--- src/rtl/tdm_pkg.sv ---
// Shared TDM definitions for the 8:1 transmit mux and the matching 1:8 receive demux.
// Both ends must agree on the slot numbering and on which slot opens a frame.
package tdm_pkg;

    localparam int NUM_CH = 8;
    localparam int SEL_W  = 3;

    typedef logic [SEL_W-1:0] slot_t;

    localparam slot_t FRAME_SLOT0 = '0;
    localparam slot_t SLOT_LAST   = slot_t'(NUM_CH - 1);

    // Round-robin successor; the last slot wraps back to the frame start.
    function automatic slot_t next_slot(input slot_t s);
        return (s == SLOT_LAST) ? FRAME_SLOT0 : s + slot_t'(1);
    endfunction

endpackage

--- src/rtl/eight_one_tdm_mux_if.sv ---
// Channel-side and link-side signals of the TDM mux.
// The master modport is the environment side and the slave modport is the mux side.
interface eight_one_tdm_mux_if #(
    parameter int WIDTH = 1
);

    logic [tdm_pkg::NUM_CH*WIDTH-1:0] I;
    logic [tdm_pkg::NUM_CH-1:0]       I_valid;
    logic [tdm_pkg::NUM_CH-1:0]       I_ready;
    logic [WIDTH-1:0]                 Y;
    tdm_pkg::slot_t                   Sel;
    logic                             Y_valid;
    logic                             Y_occ;
    logic                             Y_ready;
    logic                             frame_start;

    modport master (
        output I, I_valid, Y_ready,
        input  I_ready, Y, Sel, Y_valid, Y_occ, frame_start
    );

    modport slave (
        input  I, I_valid, Y_ready,
        output I_ready, Y, Sel, Y_valid, Y_occ, frame_start
    );

endinterface

--- src/rtl/tdm_slot_counter.sv ---
// Slot pointer for the TDM scan: holds the next slot to emit and
// advances one slot (mod 8) on each enabled cycle.
module tdm_slot_counter
    import tdm_pkg::*;
(
    input  logic  clk,
    input  logic  rst,
    input  logic  en_i,
    output slot_t slot_o
);

    slot_t slot_q;

    always_ff @(posedge clk) begin
        if (rst) begin
            slot_q <= FRAME_SLOT0;
        end else if (en_i) begin
            slot_q <= next_slot(slot_q);
        end
    end

    assign slot_o = slot_q;

endmodule

--- src/rtl/eight_one_tdm_mux.sv ---
// Time-division 8:1 mux: every slot emits one registered beat tagged with its
// slot number and an occupancy flag, whether or not its channel had data.
module eight_one_tdm_mux
    import tdm_pkg::*;
#(
    parameter int WIDTH = 1
) (
    input  logic               clk,
    input  logic               rst,
    input  logic               en,
    eight_one_tdm_mux_if.slave bus
);

    slot_t             slot;
    logic              load;
    logic [WIDTH-1:0]  slot_data;
    logic              slot_valid;
    logic [NUM_CH-1:0] i_ready;

    logic [WIDTH-1:0]  y_q;
    slot_t             sel_q;
    logic              y_valid_q;
    logic              y_occ_q;
    logic              frame_start_q;

    // The output register is free when empty or when its beat leaves this cycle.
    assign load = en & ~rst & (~y_valid_q | bus.Y_ready);

    tdm_slot_counter u_slot_counter (
        .clk    (clk),
        .rst    (rst),
        .en_i   (load),
        .slot_o (slot)
    );

    always_comb begin
        slot_data  = '0;
        slot_valid = 1'b0;
        i_ready    = '0;
        for (int k = 0; k < NUM_CH; k++) begin
            if (slot == slot_t'(k)) begin
                slot_data  = bus.I[k*WIDTH +: WIDTH];
                slot_valid = bus.I_valid[k];
                i_ready[k] = load & bus.I_valid[k];
            end
        end
    end

    always_ff @(posedge clk) begin
        if (rst) begin
            y_q           <= '0;
            sel_q         <= FRAME_SLOT0;
            y_valid_q     <= 1'b0;
            y_occ_q       <= 1'b0;
            frame_start_q <= 1'b0;
        end else if (load) begin
            y_q           <= slot_data;
            sel_q         <= slot;
            y_valid_q     <= 1'b1;
            y_occ_q       <= slot_valid;
            frame_start_q <= (slot == FRAME_SLOT0);
        end else if (bus.Y_ready) begin
            // Drained with nothing to replace it; data fields keep their last value.
            y_valid_q     <= 1'b0;
            frame_start_q <= 1'b0;
        end
    end

    assign bus.I_ready     = i_ready;
    assign bus.Y           = y_q;
    assign bus.Sel         = sel_q;
    assign bus.Y_valid     = y_valid_q;
    assign bus.Y_occ       = y_occ_q;
    assign bus.frame_start = frame_start_q;

endmodule

--- src/flat_wrapper.sv ---
// flat-port wrapper written by rule: the top's interface ports become plain ports
module eight_one_tdm_mux_flat import tdm_pkg::*;
#(
    parameter int WIDTH = 1
)
  (clk, rst, en, bus_I, bus_I_valid, bus_Y_ready, bus_I_ready, bus_Y, bus_Sel, bus_Y_valid, bus_Y_occ, bus_frame_start);
  eight_one_tdm_mux_if #(.WIDTH(WIDTH)) bus_i ();
  input  logic clk;
  input  logic rst;
  input  logic en;
  input wire logic [$bits(bus_i.I)-1:0] bus_I;
  input wire logic [$bits(bus_i.I_valid)-1:0] bus_I_valid;
  input wire logic [$bits(bus_i.Y_ready)-1:0] bus_Y_ready;
  output wire logic [$bits(bus_i.I_ready)-1:0] bus_I_ready;
  output wire logic [$bits(bus_i.Y)-1:0] bus_Y;
  output wire logic [$bits(bus_i.Sel)-1:0] bus_Sel;
  output wire logic [$bits(bus_i.Y_valid)-1:0] bus_Y_valid;
  output wire logic [$bits(bus_i.Y_occ)-1:0] bus_Y_occ;
  output wire logic [$bits(bus_i.frame_start)-1:0] bus_frame_start;
  assign bus_i.I = bus_I;
  assign bus_i.I_valid = bus_I_valid;
  assign bus_i.Y_ready = bus_Y_ready;
  assign bus_I_ready = bus_i.I_ready;
  assign bus_Y = bus_i.Y;
  assign bus_Sel = bus_i.Sel;
  assign bus_Y_valid = bus_i.Y_valid;
  assign bus_Y_occ = bus_i.Y_occ;
  assign bus_frame_start = bus_i.frame_start;
  eight_one_tdm_mux #(.WIDTH(WIDTH)) u_core (.clk(clk), .rst(rst), .en(en), .bus(bus_i));
endmodule
--- config.mk ---
export PLATFORM = ihp-sg13g2
export DESIGN_NAME = eight_one_tdm_mux_flat
export DESIGN_NICKNAME = d
export VERILOG_FILES = /design/src/rtl/tdm_pkg.sv /design/src/rtl/eight_one_tdm_mux_if.sv /design/src/rtl/tdm_slot_counter.sv /design/src/rtl/eight_one_tdm_mux.sv /design/src/flat_wrapper.sv
export SDC_FILE = /design/constraint.sdc
export NUM_CORES = 1
export LEC_CHECK = 0
export BUFFER_PORTS_ARGS = -buffer_cell sg13g2_buf_4
export CAP_MARGIN = 20
export CELL_PAD_IN_SITES_DETAIL_PLACEMENT = 0
export CELL_PAD_IN_SITES_GLOBAL_PLACEMENT = 2
export CORE_MARGIN = 24
export CORE_UTILIZATION = 26
export DETAILED_ROUTE_END_ITERATION = 12
export GPL_TIMING_DRIVEN = 0
export MAX_ROUTING_LAYER = Metal4
export PLACE_DENSITY_LB_ADDON = 0.1
export SLEW_MARGIN = 20
export SYNTH_ARGS = -nofsm -noshare
export SYNTH_HDL_FRONTEND = slang
export SYNTH_SLANG_ARGS = --single-unit
--- constraint.sdc ---
create_clock -name clk -period 0.8 [get_ports clk]
set_input_delay 0.04 -clock clk [delete_from_list [all_inputs] [get_ports clk]]
set_output_delay 0.04 -clock clk [all_outputs]
set_load 0.03 [all_outputs]
Word level (Yosys, flattened, before mapping)
Index checks and enable logic that the tools add are counted.
{"block": "word_totals", "regBits": 10, "latchBits": 0, "ram_bits": 0, "romBits": 0, "inputBits": 20, "out_inout_bits": 15, "elab_cells": 57, "memories": 0}
{"block": "op_classes", "add_sub_neg": 1, "mul": 0, "div": 0, "n_lt_le_gt_ge": 0, "n_eq_ne": 7, "shift": 0, "mux": 28, "n_bitwise": 13, "reduce_logical": 2}
{"operator": "$mux 1", "count": 27}
{"operator": "$eq 3x3->1 const B", "count": 4}
{"operator": "$and 1x1->1", "count": 10}
{"operator": "$eq 3x2->1 const B", "count": 2}
{"operator": "$add 3x1->3 const B", "count": 1}
{"operator": "$eq 3x1->1 const B", "count": 1}
{"operator": "$logic_not 3->1", "count": 1}
{"operator": "$mux 3", "count": 1}
{"operator": "$not 1->1", "count": 2}
{"operator": "$reduce_bool 2->1", "count": 1}
{"operator": "$or 1x1->1", "count": 1}

Logic depth before layout (Yosys ltp)
Gate-level depths: netlist of the first run.
{"block": "logic_depth", "ltp_word": 9, "depth_mapped": 5, "mapped_depth_nobuf": 4}

By module
From an unflattened synthesis of the first run, not the netlist that was laid out.
{"block": "unflattened", "cells_unflattened": 88, "hier_area_um2": 1319.1}
{"mod": "eight_one_tdm_mux", "instances": 1, "cells_each": 76, "area_per_inst_um2": 1083.2, "seq_area_each_um2": 342.9}
{"mod": "tdm_slot_counter", "instances": 1, "cells_each": 12, "area_per_inst_um2": 235.9, "seq_area_each_um2": 147.0}

Worst setup path before layout of the first run
No wires, ideal clock.
{"block": "synth_path", "path_kind": "reg-to-output", "startpoint": "register u_core.u_slot_counter.slot_q[1] (netlist: u_core.u_slot_counter.slot_o[1])", "endpoint": "output port bus_I_ready[3]", "arrival_ns": 0.840, "t_required_ns": 0.760, "setup_slack_ns": -0.080, "stages_incl_launch_ff": 5, "path_buffers": 1, "cell_sequence": "dfrbpq_1 -> buf_16 -> and2_2 -> nand3_1 -> nor3_1"}
{"block": "synth_via", "elab_chain_len": 2}
{"element": "from (decl)", "line_no": "tdm_slot_counter.sv:12", "source": "slot_t slot_q;"}
{"element": "from (signal assigned)", "line_no": "tdm_slot_counter.sv:18", "source": "slot_q <= next_slot(slot_q);"}
{"element": "$eq 3x2->1", "line_no": "eight_one_tdm_mux.sv:41", "source": "if (slot == slot_t'(k)) begin"}
{"element": "$mux 1", "line_no": "eight_one_tdm_mux.sv:41"}
{"element": "to (decl)", "line_no": "flat_wrapper.sv:14", "source": "output wire logic [$bits(bus_i.I_ready)-1:0] bus_I_ready;"}
No other way between the ends.

Final worst setup path of the first run
Same ends and word-level chain as after synthesis.

==> metrics, run 1 <==
status finished with violations; failing checks setup timing; fin worst setup slack -0.2388 ns; Die W 117.7 um; Worst-Margin Slew 0.1719 ns; combinational power share 31.0%; R2R Setup Slk -0.21 ns; vias per cell 4.914; Initial DRC Count 39; Final Hold Slack 0.05561 ns; DRC errors left 0; Worst Reg-to-Reg Cells 7; initial antenna violation count 0; sequential area share after synthesis 38.79%; Fin Setup TNS -2.213 ns; mean area per synthesized cell 16.84 um^2; clock power share 18.6%; FF+latch count, synth 10; Synth cell types 30; CP startpoint kind flop; most frequent cells in the layout buf_4, buf_1, buf_8, tiehi, buf_16; vias in the first global route 825; Avg WL per Cell 24.36 um; CTS Buf Count 3; worst vdd ir 10.90 mV; RePlAce Congestion 0.6085; Gate Count Post-Synth 75; # IOs 35; Final setup viols 14; HP Class in2reg; sequential share of power 50.4%; PD cells 576.5 nW/um^2; max-fanout violation count 0; Tcrit/Tclk final 129.9%; initial core utilization 28.24%; post-synthesis cell area 1263 um^2; IO buf count 34; largest net degree at the start of global routing 9; Core Region 4473 um^2; Crit Path Category reg2out; GRT Resource Usage Total 5.114%; FMAX 962.6 MHz; Sink Count 10; HPWL after detailed placement 2845 um; Arrival @ worst endpoint 1.00 ns; commonest non-fill, non-tap cell in the layout buf_4; Clk Latency, worst-skew pair 0.17 ns; slew margin rel. 93.15%; crit path time final 1.039 ns; clock skew 0.002638 ns; reg-to-reg critical path endpoint u_core.bus.Y_occ; unrepaired setup endpoints after global routing yes; CTS tree done; clk buf depth 2; Worst setup EP type output pin; total iterations of the first detailed-routing run 4; Tap Cells 0; main flop type after synthesis dfrbpq_1; internal power 1.156 mW; H-tree depth 1; clock-pin transition on the worst setup and hold timing paths 0.04 ns; Required @ worst endpoint 0.76 ns; routed vias 747; total grt overflow 0; crit-path max FO 6; Layout area overhead 98.56%; Post-DRT Antenna Nets 0; Rows 17; pre-CTS setup slack -0.3570 ns; hold endpoint u_core.bus.Y_valid; DIE HEIGHT 117.7 um; Power Total 1.446 mW; number of hold violations in the final report 0; CTS Hold Bufs 0; max-slew violations 0; die area 13850 um^2; sw power 289.4 uW; Layout Nets 173; switching share of total power 20.02%; Hold Crit Start en; clock root buffer buf_4; first-pass GRT wire length 5522 um; final WL 3702 um; P_leak 151.9 nW; Syn. warnings 1; share of cells above drive strength 1 46.71%; Diodes inserted 0; number of max-cap violations 0; worst reg2reg path startpoint u_core.u_slot_counter.slot_o[1]; Hold Path Depth 3
-- power by group through the flow --
stage               clock (mW)  sequential (mW)  combinational (mW)
floorplan                    0            0.753               0.149
CTS                      0.278            0.729               0.399
detailed placement           0            0.736               0.288
global route             0.297            0.729               0.477
global placement             0            0.736               0.284
finish                   0.269            0.729               0.448
-- metrics by stage --
| step | instances | cell area [um^2] | util [%] |
|---|---|---|---|
| after floorplan | 84 | 1335 | - |
| after global routing | 152 | 2508 | 56.06 |
| final | 152 | 2508 | 56.06 |
| after CTS | 144 | 2339 | 52.29 |
| after global placement | 118 | 1829 | 40.89 |
| after detailed placement | 123 | 1865 | 41.70 |
-- final cells by class --
type	instances	area (um^2)
fill	247	1965
timing repair buffer	64	1069
multi-input combinational	54	676.8
sequential	10	495.3
buffer	5	114.3
tie	10	72.58
clock buffer	4	50.80
inverter	5	29.03
-- worst max-delay path, stage by stage, from the launching register on --
cell and delay (ns):
dfrbpq_2 0.21, buf_16 0.08, buf_16 0.06, and2_2 0.10
nand3_1 0.12, nor3_2 0.14, buf_8 0.11
-- layer usage --
| layer | vias up | wire (um) | global-route usage (%) |
|---|---|---|---|
| Metal1 | 419 | - | - |
| Metal2 | 316 | 2260 | 9.798 |
| Metal3 | 12 | 1382 | 5.444 |
| Metal4 | 0 | 59 | 0 |
| Metal5 | - | 0 | - |
-- synthesized netlist by cell type, types with 2 or more instances --
| library cell | n | area share (%) |
|---|---|---|
| and3_1 | 4 | 4.0 |
| and4_1 | 3 | 3.4 |
| a221oi_1 | 4 | 4.6 |
| nand3_1 | 5 | 3.6 |
| and2_1 | 2 | 1.4 |
| nand2_1 | 7 | 4.0 |
| nor2_1 | 5 | 2.9 |
| buf_4 | 2 | 2.3 |
| xnor2_1 | 2 | 2.3 |
| mux2_1 | 4 | 5.7 |
| inv_1 | 4 | 1.7 |
| a21oi_1 | 5 | 3.6 |
| nor3_1 | 2 | 1.4 |
| dfrbpq_1 | 10 | 39 |
-- timing repair --
item	in CTS	in global routing
endpoints found under the setup margin	15	15
setup buffers	22	8
pin swaps	18	9
resized for setup	37	10
-- state kept, by name, indices dropped and copies added (netlist names) --
| name | cells |
|---|---|
| u_core.bus.Sel | 3 |
| u_core.bus.frame_start | 1 |
| u_core.bus.Y_valid | 1 |
| u_core.bus.Y | 1 |
| u_core.u_slot_counter.slot_o | 3 |
| u_core.bus.Y_occ | 1 |
-- how the worst max path moves through the flow --
stage,start,endpoint,slack (ns),cells past startpoint
global route,u_core.u_slot_counter.slot_o[1],bus_I_ready[3],-0.31,6
floorplan,u_core.u_slot_counter.slot_o[1],bus_I_ready[3],-0.04,4
global placement,u_core.u_slot_counter.slot_o[1],u_core.bus.Y_occ,-0.09,5
CTS,u_core.u_slot_counter.slot_o[1],bus_I_ready[3],-0.24,6
finish,u_core.u_slot_counter.slot_o[1],bus_I_ready[3],-0.24,6
detailed placement,u_core.u_slot_counter.slot_o[1],u_core.bus.Y_occ,-0.36,6
-- logic make-up after synthesis --
family                 count (synthesis)  share of synthesized area [%]
AND/OR/NAND/NOR                       35                          27.73
AO/OA/AOI/OAI                         11                          10.05
flip-flops                            10                          38.79
buffers and inverters                 10                          10.63
multiplexers                           5                          8.765
XOR/XNOR                               3                          3.448
other                                  1                         0.5747
(Power assumes the default switching activity.)
==> inputs of run 2 (changes only) <==
--- a/config.mk
+++ b/config.mk
@@ -5,12 +5,13 @@
 export SDC_FILE = /design/constraint.sdc
 export NUM_CORES = 1
 export LEC_CHECK = 0
+export ABC_AREA = 1
 export BUFFER_PORTS_ARGS = -buffer_cell sg13g2_buf_4
 export CAP_MARGIN = 20
 export CELL_PAD_IN_SITES_DETAIL_PLACEMENT = 0
 export CELL_PAD_IN_SITES_GLOBAL_PLACEMENT = 2
 export CORE_MARGIN = 24
-export CORE_UTILIZATION = 26
+export CORE_UTILIZATION = 24
 export DETAILED_ROUTE_END_ITERATION = 12
 export GPL_TIMING_DRIVEN = 0
 export MAX_ROUTING_LAYER = Metal4
==> constraint.sdc (replaced) <==
create_clock -name clk -period 0.8 [get_ports clk]
set_input_delay 0 -clock clk [delete_from_list [all_inputs] [get_ports clk]]
set_output_delay 0 -clock clk [all_outputs]
set_load 0.03 [all_outputs]
==> run 2 against run 1 <==
The run still ends with setup timing unresolved; core utilization decreased by 10 points; clock-buffer cell count unchanged; critical path depth increased by 4; sequential power decreased by 0.8%; setup slack improved by 0.090 ns; final cell count increased by 8.6%; hold slack got worse by 0.046 ns; clock skew decreased by 0.0020 ns; register-to-register slack improved by 0.06 ns; combinational power decreased by 48%; first-iteration DRC count increased by 5.1%; clock power about the same; largest cell class unchanged.
==> metrics, run 2 <==
Initial DRC Count 41; total grt overflow 0; pre-CTS setup slack -0.3251 ns; HP Class in2reg; Avg WL per Cell 22.59 um; IO buf count 34; crit path to u_core.bus.Y; crit-path leading delay family simple AND/OR/NAND/NOR gates; slew margin rel. 94.58%; clock power share 21.9%; crit path time final 0.9489 ns; first-pass GRT wire length 5558 um; failing checks setup timing; Metal4 Use GR 0%; Area contributors post-synth dfrbpq_1, nor2_1, nand2_1; reg-to-reg critical path endpoint u_core.bus.Y; number of cells on the critical path 10; Final Hold Slack 0.009380 ns; switching share of total power 19.26%; number of max-cap violations 0; max incr delay on CP 0.21 ns; crit-path max FO 6; status finished with violations; Worst Reg-to-Reg Cells 10; FMAX 1054 MHz; Hold Crit Start en; CP cell instances buf_16, buf_16, nor2_2, buf_1, nand2_1, nor2b_1, nor2_1, nand3_1, nor2_2, nor2_2; most common cell in the netlist nor2_1; initial antenna violation count 0; largest net degree at the start of global routing 9; Final setup viols 11; most frequent cells in the layout buf_4, nor2_1, buf_1; CTS Buf Count 3; vias in the first global route 865; sequential area share after synthesis 39.47%; Worst-Margin Slew 0.1359 ns; vias per cell 4.915; cell taking the most area after synthesis dfrbpq_1; final WL 3728 um; post-synthesis cell area 1241 um^2; routed vias 811; clock skew 0.0006437 ns; Tap Cells 0; clock-pin transition on the worst setup and hold timing paths 0.04 ns; Diodes inserted 0; worst reg2reg path startpoint u_core.u_slot_counter.slot_o[1]; Syn. warnings 1; sequential share of power 59.2%; share of cells above drive strength 1 43.03%; Yosys top cell area share 39.47%; R2R Setup Slk -0.15 ns; clk buf depth 2; max-slew violations 0; DIE HEIGHT 119.9 um; Required @ worst endpoint 0.85 ns; CTS tree done; Worst setup EP type flop; GR Util Metal2 8.759%; initial core utilization 25.50%; Crit Path Category reg2reg; sw power 235.4 uW; Synth cell types 19; die area 14380 um^2; Hold Path Depth 3; Rows 18; busiest grt layer Metal2; Clk Latency, worst-skew pair 0.17 ns; worst vdd ir 5.717 mV; Die W 119.9 um; max-fanout violation count 0; commonest non-fill, non-tap cell in the layout buf_4; FF+latch count, synth 10; Worst Setup SP u_core.u_slot_counter.slot_o[1]; PD cells 547.2 nW/um^2; CP bufs+invs 3; Core Region 4866 um^2; H-tree depth 1; number of hold violations in the final report 0; top cells by count, synth nor2_1, nand2_1, dfrbpq_1, nand3_1; combinational power share 18.9%; CP startpoint kind flop; Layout Nets 186; Gate Count Post-Synth 95; # IOs 35; P_leak 184.3 nW; RePlAce Congestion 0.6597; Tcrit/Tclk final 118.6%; unrepaired setup endpoints after global routing yes; Arrival @ worst endpoint 1.00 ns; total iterations of the first detailed-routing run 4; Sink Count 10; main flop type after synthesis dfrbpq_1; HPWL after detailed placement 2976 um; fin worst setup slack -0.1489 ns; internal power 986.5 uW; Layout area overhead 79.97%; critical path's slowest cell dfrbpq_2; CP most frequent cell nor2_2; DRC errors left 0; Metal3 usage 5.930%; GRT Resource Usage Total 4.994%; mean area per synthesized cell 13.06 um^2; clock root buffer buf_4; Post-DRT Antenna Nets 0
==> run 2: changes by cell type after synthesis, moves of 3 or more <==
cell	change
and4_1	-3
mux2_1	-4
nand3_1	+4
nor3_1	+4
nand4_1	+4
and3_1	-4
nand2_2	+3
nand2_1	+5
a221oi_1	-4
nor2_1	+18
==> run 2: through the flow <==
| step | cell area, um^2 | instances | setup TNS (ns) | total power, mW | util [%] |
|---|---|---|---|---|---|
| detailed placement | 1823 | 141 | -1.765 | 0.9256 | 37.47 |
| floorplan | 1308 | 104 | 0 | 0.8189 | - |
| CTS | 2061 | 156 | -1.321 | 1.215 | 42.36 |
| global placement | 1802 | 138 | -0.1461 | 0.9222 | 37.02 |
| global route | 2234 | 165 | -2.232 | 1.269 | 45.90 |
| finish | 2234 | 165 | -1.217 | 1.222 | 45.90 |
==> run 2: logic make-up after synthesis <==
| kind of cell | share of synthesized area [%] |
|---|---|
| other cells | 0.5848 |
| simple gates | 42.40 |
| buf+inv | 10.82 |
| flops | 39.47 |
| compound gates | 6.722 |
==> run 2: layout make-up <==
cell class	count	area [um^2]
flip-flops and latches	10	497.1
plain buffers	3	78.02
tie cells	10	72.58
inverters	9	67.13
clock buffers	4	50.80
fillers	307	2633
repair buffers	57	825.6
multi-input cells	72	642.3
==> run 2: worst min-delay path, delay by kind of cell <==
family                 cells  cell delay, ns
AO/OA/AOI/OAI              1            0.05
buffers and inverters      2            0.09
==> run 2: worst min path at each step <==
stage | endpoint | slack [ns]
3_3_place_gp | u_core.bus.Y_valid | 0.17
2_1_floorplan | u_core.bus.Y_valid | 0.05
4_1_cts | u_core.bus.Y_valid | 0.006
5_1_grt | u_core.bus.Y_valid | 0.02
3_5_place_dp | u_core.bus.Y_valid | 0.17
6_report | u_core.bus.Y_valid | 0.009
==> run 2: timing repair <==
action | 4_1_cts | 5_1_grt
endpoints found under the setup margin | 14 | 15
pin swaps | 9 | 17
endpoints found under the hold margin | 3 | 0
hold buffers | 2 | 0
setup buffers | 9 | 9
resized for setup | 15 | 16
==> run 2: power groups by stage <==
stage | Combinational [mW] | Sequential [mW] | Clock, mW
after floorplan | 0.0739 | 0.745 | 0
after detailed placement | 0.196 | 0.729 | 0
after global routing | 0.253 | 0.725 | 0.291
after global placement | 0.194 | 0.728 | 0
after CTS | 0.219 | 0.721 | 0.275
final | 0.231 | 0.723 | 0.268
==> run 2: layer usage <==
metal / part of all wire, % / wire [um] / up-vias
Metal2: 52 / 1938 / 353
Metal5: 0 / 0 / -
Metal4: 0.64 / 24 / 0
Metal1: - / - / 452
Metal3: 47 / 1765 / 6
==> inputs of run 3 (changes only) <==
--- a/config.mk
+++ b/config.mk
@@ -16,7 +16,8 @@
 export GPL_TIMING_DRIVEN = 0
 export MAX_ROUTING_LAYER = Metal4
 export PLACE_DENSITY_LB_ADDON = 0.1
-export SLEW_MARGIN = 20
+export REMOVE_ABC_BUFFERS = 1
+export SLEW_MARGIN = 15
 export SYNTH_ARGS = -nofsm -noshare
 export SYNTH_HDL_FRONTEND = slang
 export SYNTH_SLANG_ARGS = --single-unit
==> run 3 against run 2 <==
The flow still finishes with violations (setup timing); hold slack gained 0.0050 ns; clock-buffer cell count is 1 lower; combinational power increased by 11%; flip-flop and latch count stayed put; clock skew up 0.0011 ns; via count up 5.8%; register-to-register slack better by 0.07 ns; final area grew 5.5%; core utilization is 2.5 points higher.
==> metrics, run 3 (synthesized netlist as in run 2, its figures left out) <==
Power Total 1.230 mW; clk buf depth 2; Avg WL per Cell 21.94 um; Filler Cell Count 318; die area 14380 um^2; vias per cell 4.820; Worst-Margin Slew 0.1598 ns; vias in the first global route 840; first-pass GRT wire length 5637 um; HPWL after detailed placement 2940 um; pre-CTS setup slack -0.2867 ns; Worst setup EP type flop; max-fanout violation count 0; commonest non-fill, non-tap cell in the layout buf_4; H-tree depth 1; Arrival @ worst endpoint 0.93 ns; Final setup viols 12; unrepaired setup endpoints after global routing yes; FMAX 1137 MHz; crit path time final 0.8795 ns; HP Class in2reg; number of hold violations in the final report 0; total grt overflow 0; DRC errors left 0; total iterations of the first detailed-routing run 4; GRT Resource Usage Total 5.095%; Tap Cells 0; Required @ worst endpoint 0.85 ns; clock-pin transition on the worst setup and hold timing paths 0.04 ns; Tcrit/Tclk final 109.9%; crit-path max FO 5; Layout Nets 200; Diodes inserted 0; P_leak 174.3 nW; failing checks setup timing; number of max-cap violations 0; worst vdd ir 6.441 mV; IO buf count 34; clock root buffer buf_4; CP startpoint kind flop; CTS Buf Count 3; Rows 18; most frequent cells in the layout buf_4, buf_1, nor2_2; slew margin rel. 93.63%; # IOs 35; Initial DRC Count 31; CTS tree done; RePlAce Congestion 0.6254; max-slew violations 0; Layout area overhead 89.91%; initial core utilization 25.50%; Sink Count 10; DIE HEIGHT 119.9 um; status finished with violations; Clk Latency, worst-skew pair 0.17 ns; largest net degree at the start of global routing 9; Post-DRT Antenna Nets 0; routed vias 858; Crit Path Category reg2reg; Die W 119.9 um; register area 497.1 um^2; fin worst setup slack -0.07946 ns; share of cells above drive strength 1 45.51%; final WL 3905 um; clock skew 0.001718 ns; Core Region 4866 um^2; initial antenna violation count 0; PD cells 522.0 nW/um^2; area of the multi-input gates 682.2 um^2
-- run 3: worst paths after layout --
check	from	endpoint	cells past startpoint	slack, ns
worst max register to register	u_core.u_slot_counter.slot_o[0]	u_core.bus.Y	9	-0.08
worst min register to register	u_core.bus.Sel[1]	u_core.bus.Sel[1]	2	0.29
worst min-delay path	en	u_core.bus.Y_valid	3	0.01
worst max-delay path	u_core.u_slot_counter.slot_o[0]	u_core.bus.Y	9	-0.08
-- run 3: layer usage --
layer,track usage [%],wire (um),vias to the layer above
Metal1,-,-,474
Metal2,9.788,2366,368
Metal3,5.400,1458,16
Metal4,0,80,0
Metal5,-,0,-
-- run 3: critical path: stages (launching register included) --
cell      delay [ns]
dfrbpq_2        0.24
inv_8           0.04
nor2_2          0.08
buf_2           0.10
nand2_2         0.05
nor2b_1         0.08
nor2_2          0.04
nand3_1         0.04
nor2_1          0.04
nor2_1          0.05
-- run 3: stage by stage --
step | cell area (um^2) | TNS (ns) | hold WS [ns] | utilization (%) | std cells
floorplan | 1237 | -0.1233 | 0.05272 | - | 101
global placement | 1731 | -0.9382 | 0.1718 | 35.57 | 135
detailed placement | 1767 | -1.837 | 0.1756 | 36.32 | 140
CTS | 2168 | -0.4845 | 0.01097 | 44.56 | 164
global route | 2357 | -1.353 | 0.01752 | 48.43 | 178
finish | 2357 | -0.5437 | 0.01434 | 48.43 | 178
-- run 3: layout make-up --
cell class / count / area share, %
clock buffers: 3 / 1.848
inverters: 9 / 3.464
multi-input cells: 72 / 28.95
flip-flops and latches: 10 / 21.09
tie cells: 10 / 3.079
repair buffers: 74 / 41.57
-- run 3: what timing repair did --
| item | 4_1_cts | 5_1_grt |
|---|---|---|
| hold endpoints to repair | 2 | 0 |
| gates resized for setup | 35 | 17 |
| setup endpoints to repair | 16 | 15 |
| hold buffers | 2 | 0 |
| setup buffers | 19 | 15 |
| pin swaps | 8 | 15 |
-- run 3: report_power, final --
group | switching [mW] | internal (mW)
registers | 0.0135 | 0.708
logic | 0.115 | 0.141
clock network | 0.115 | 0.138
total | 0.243 | 0.987
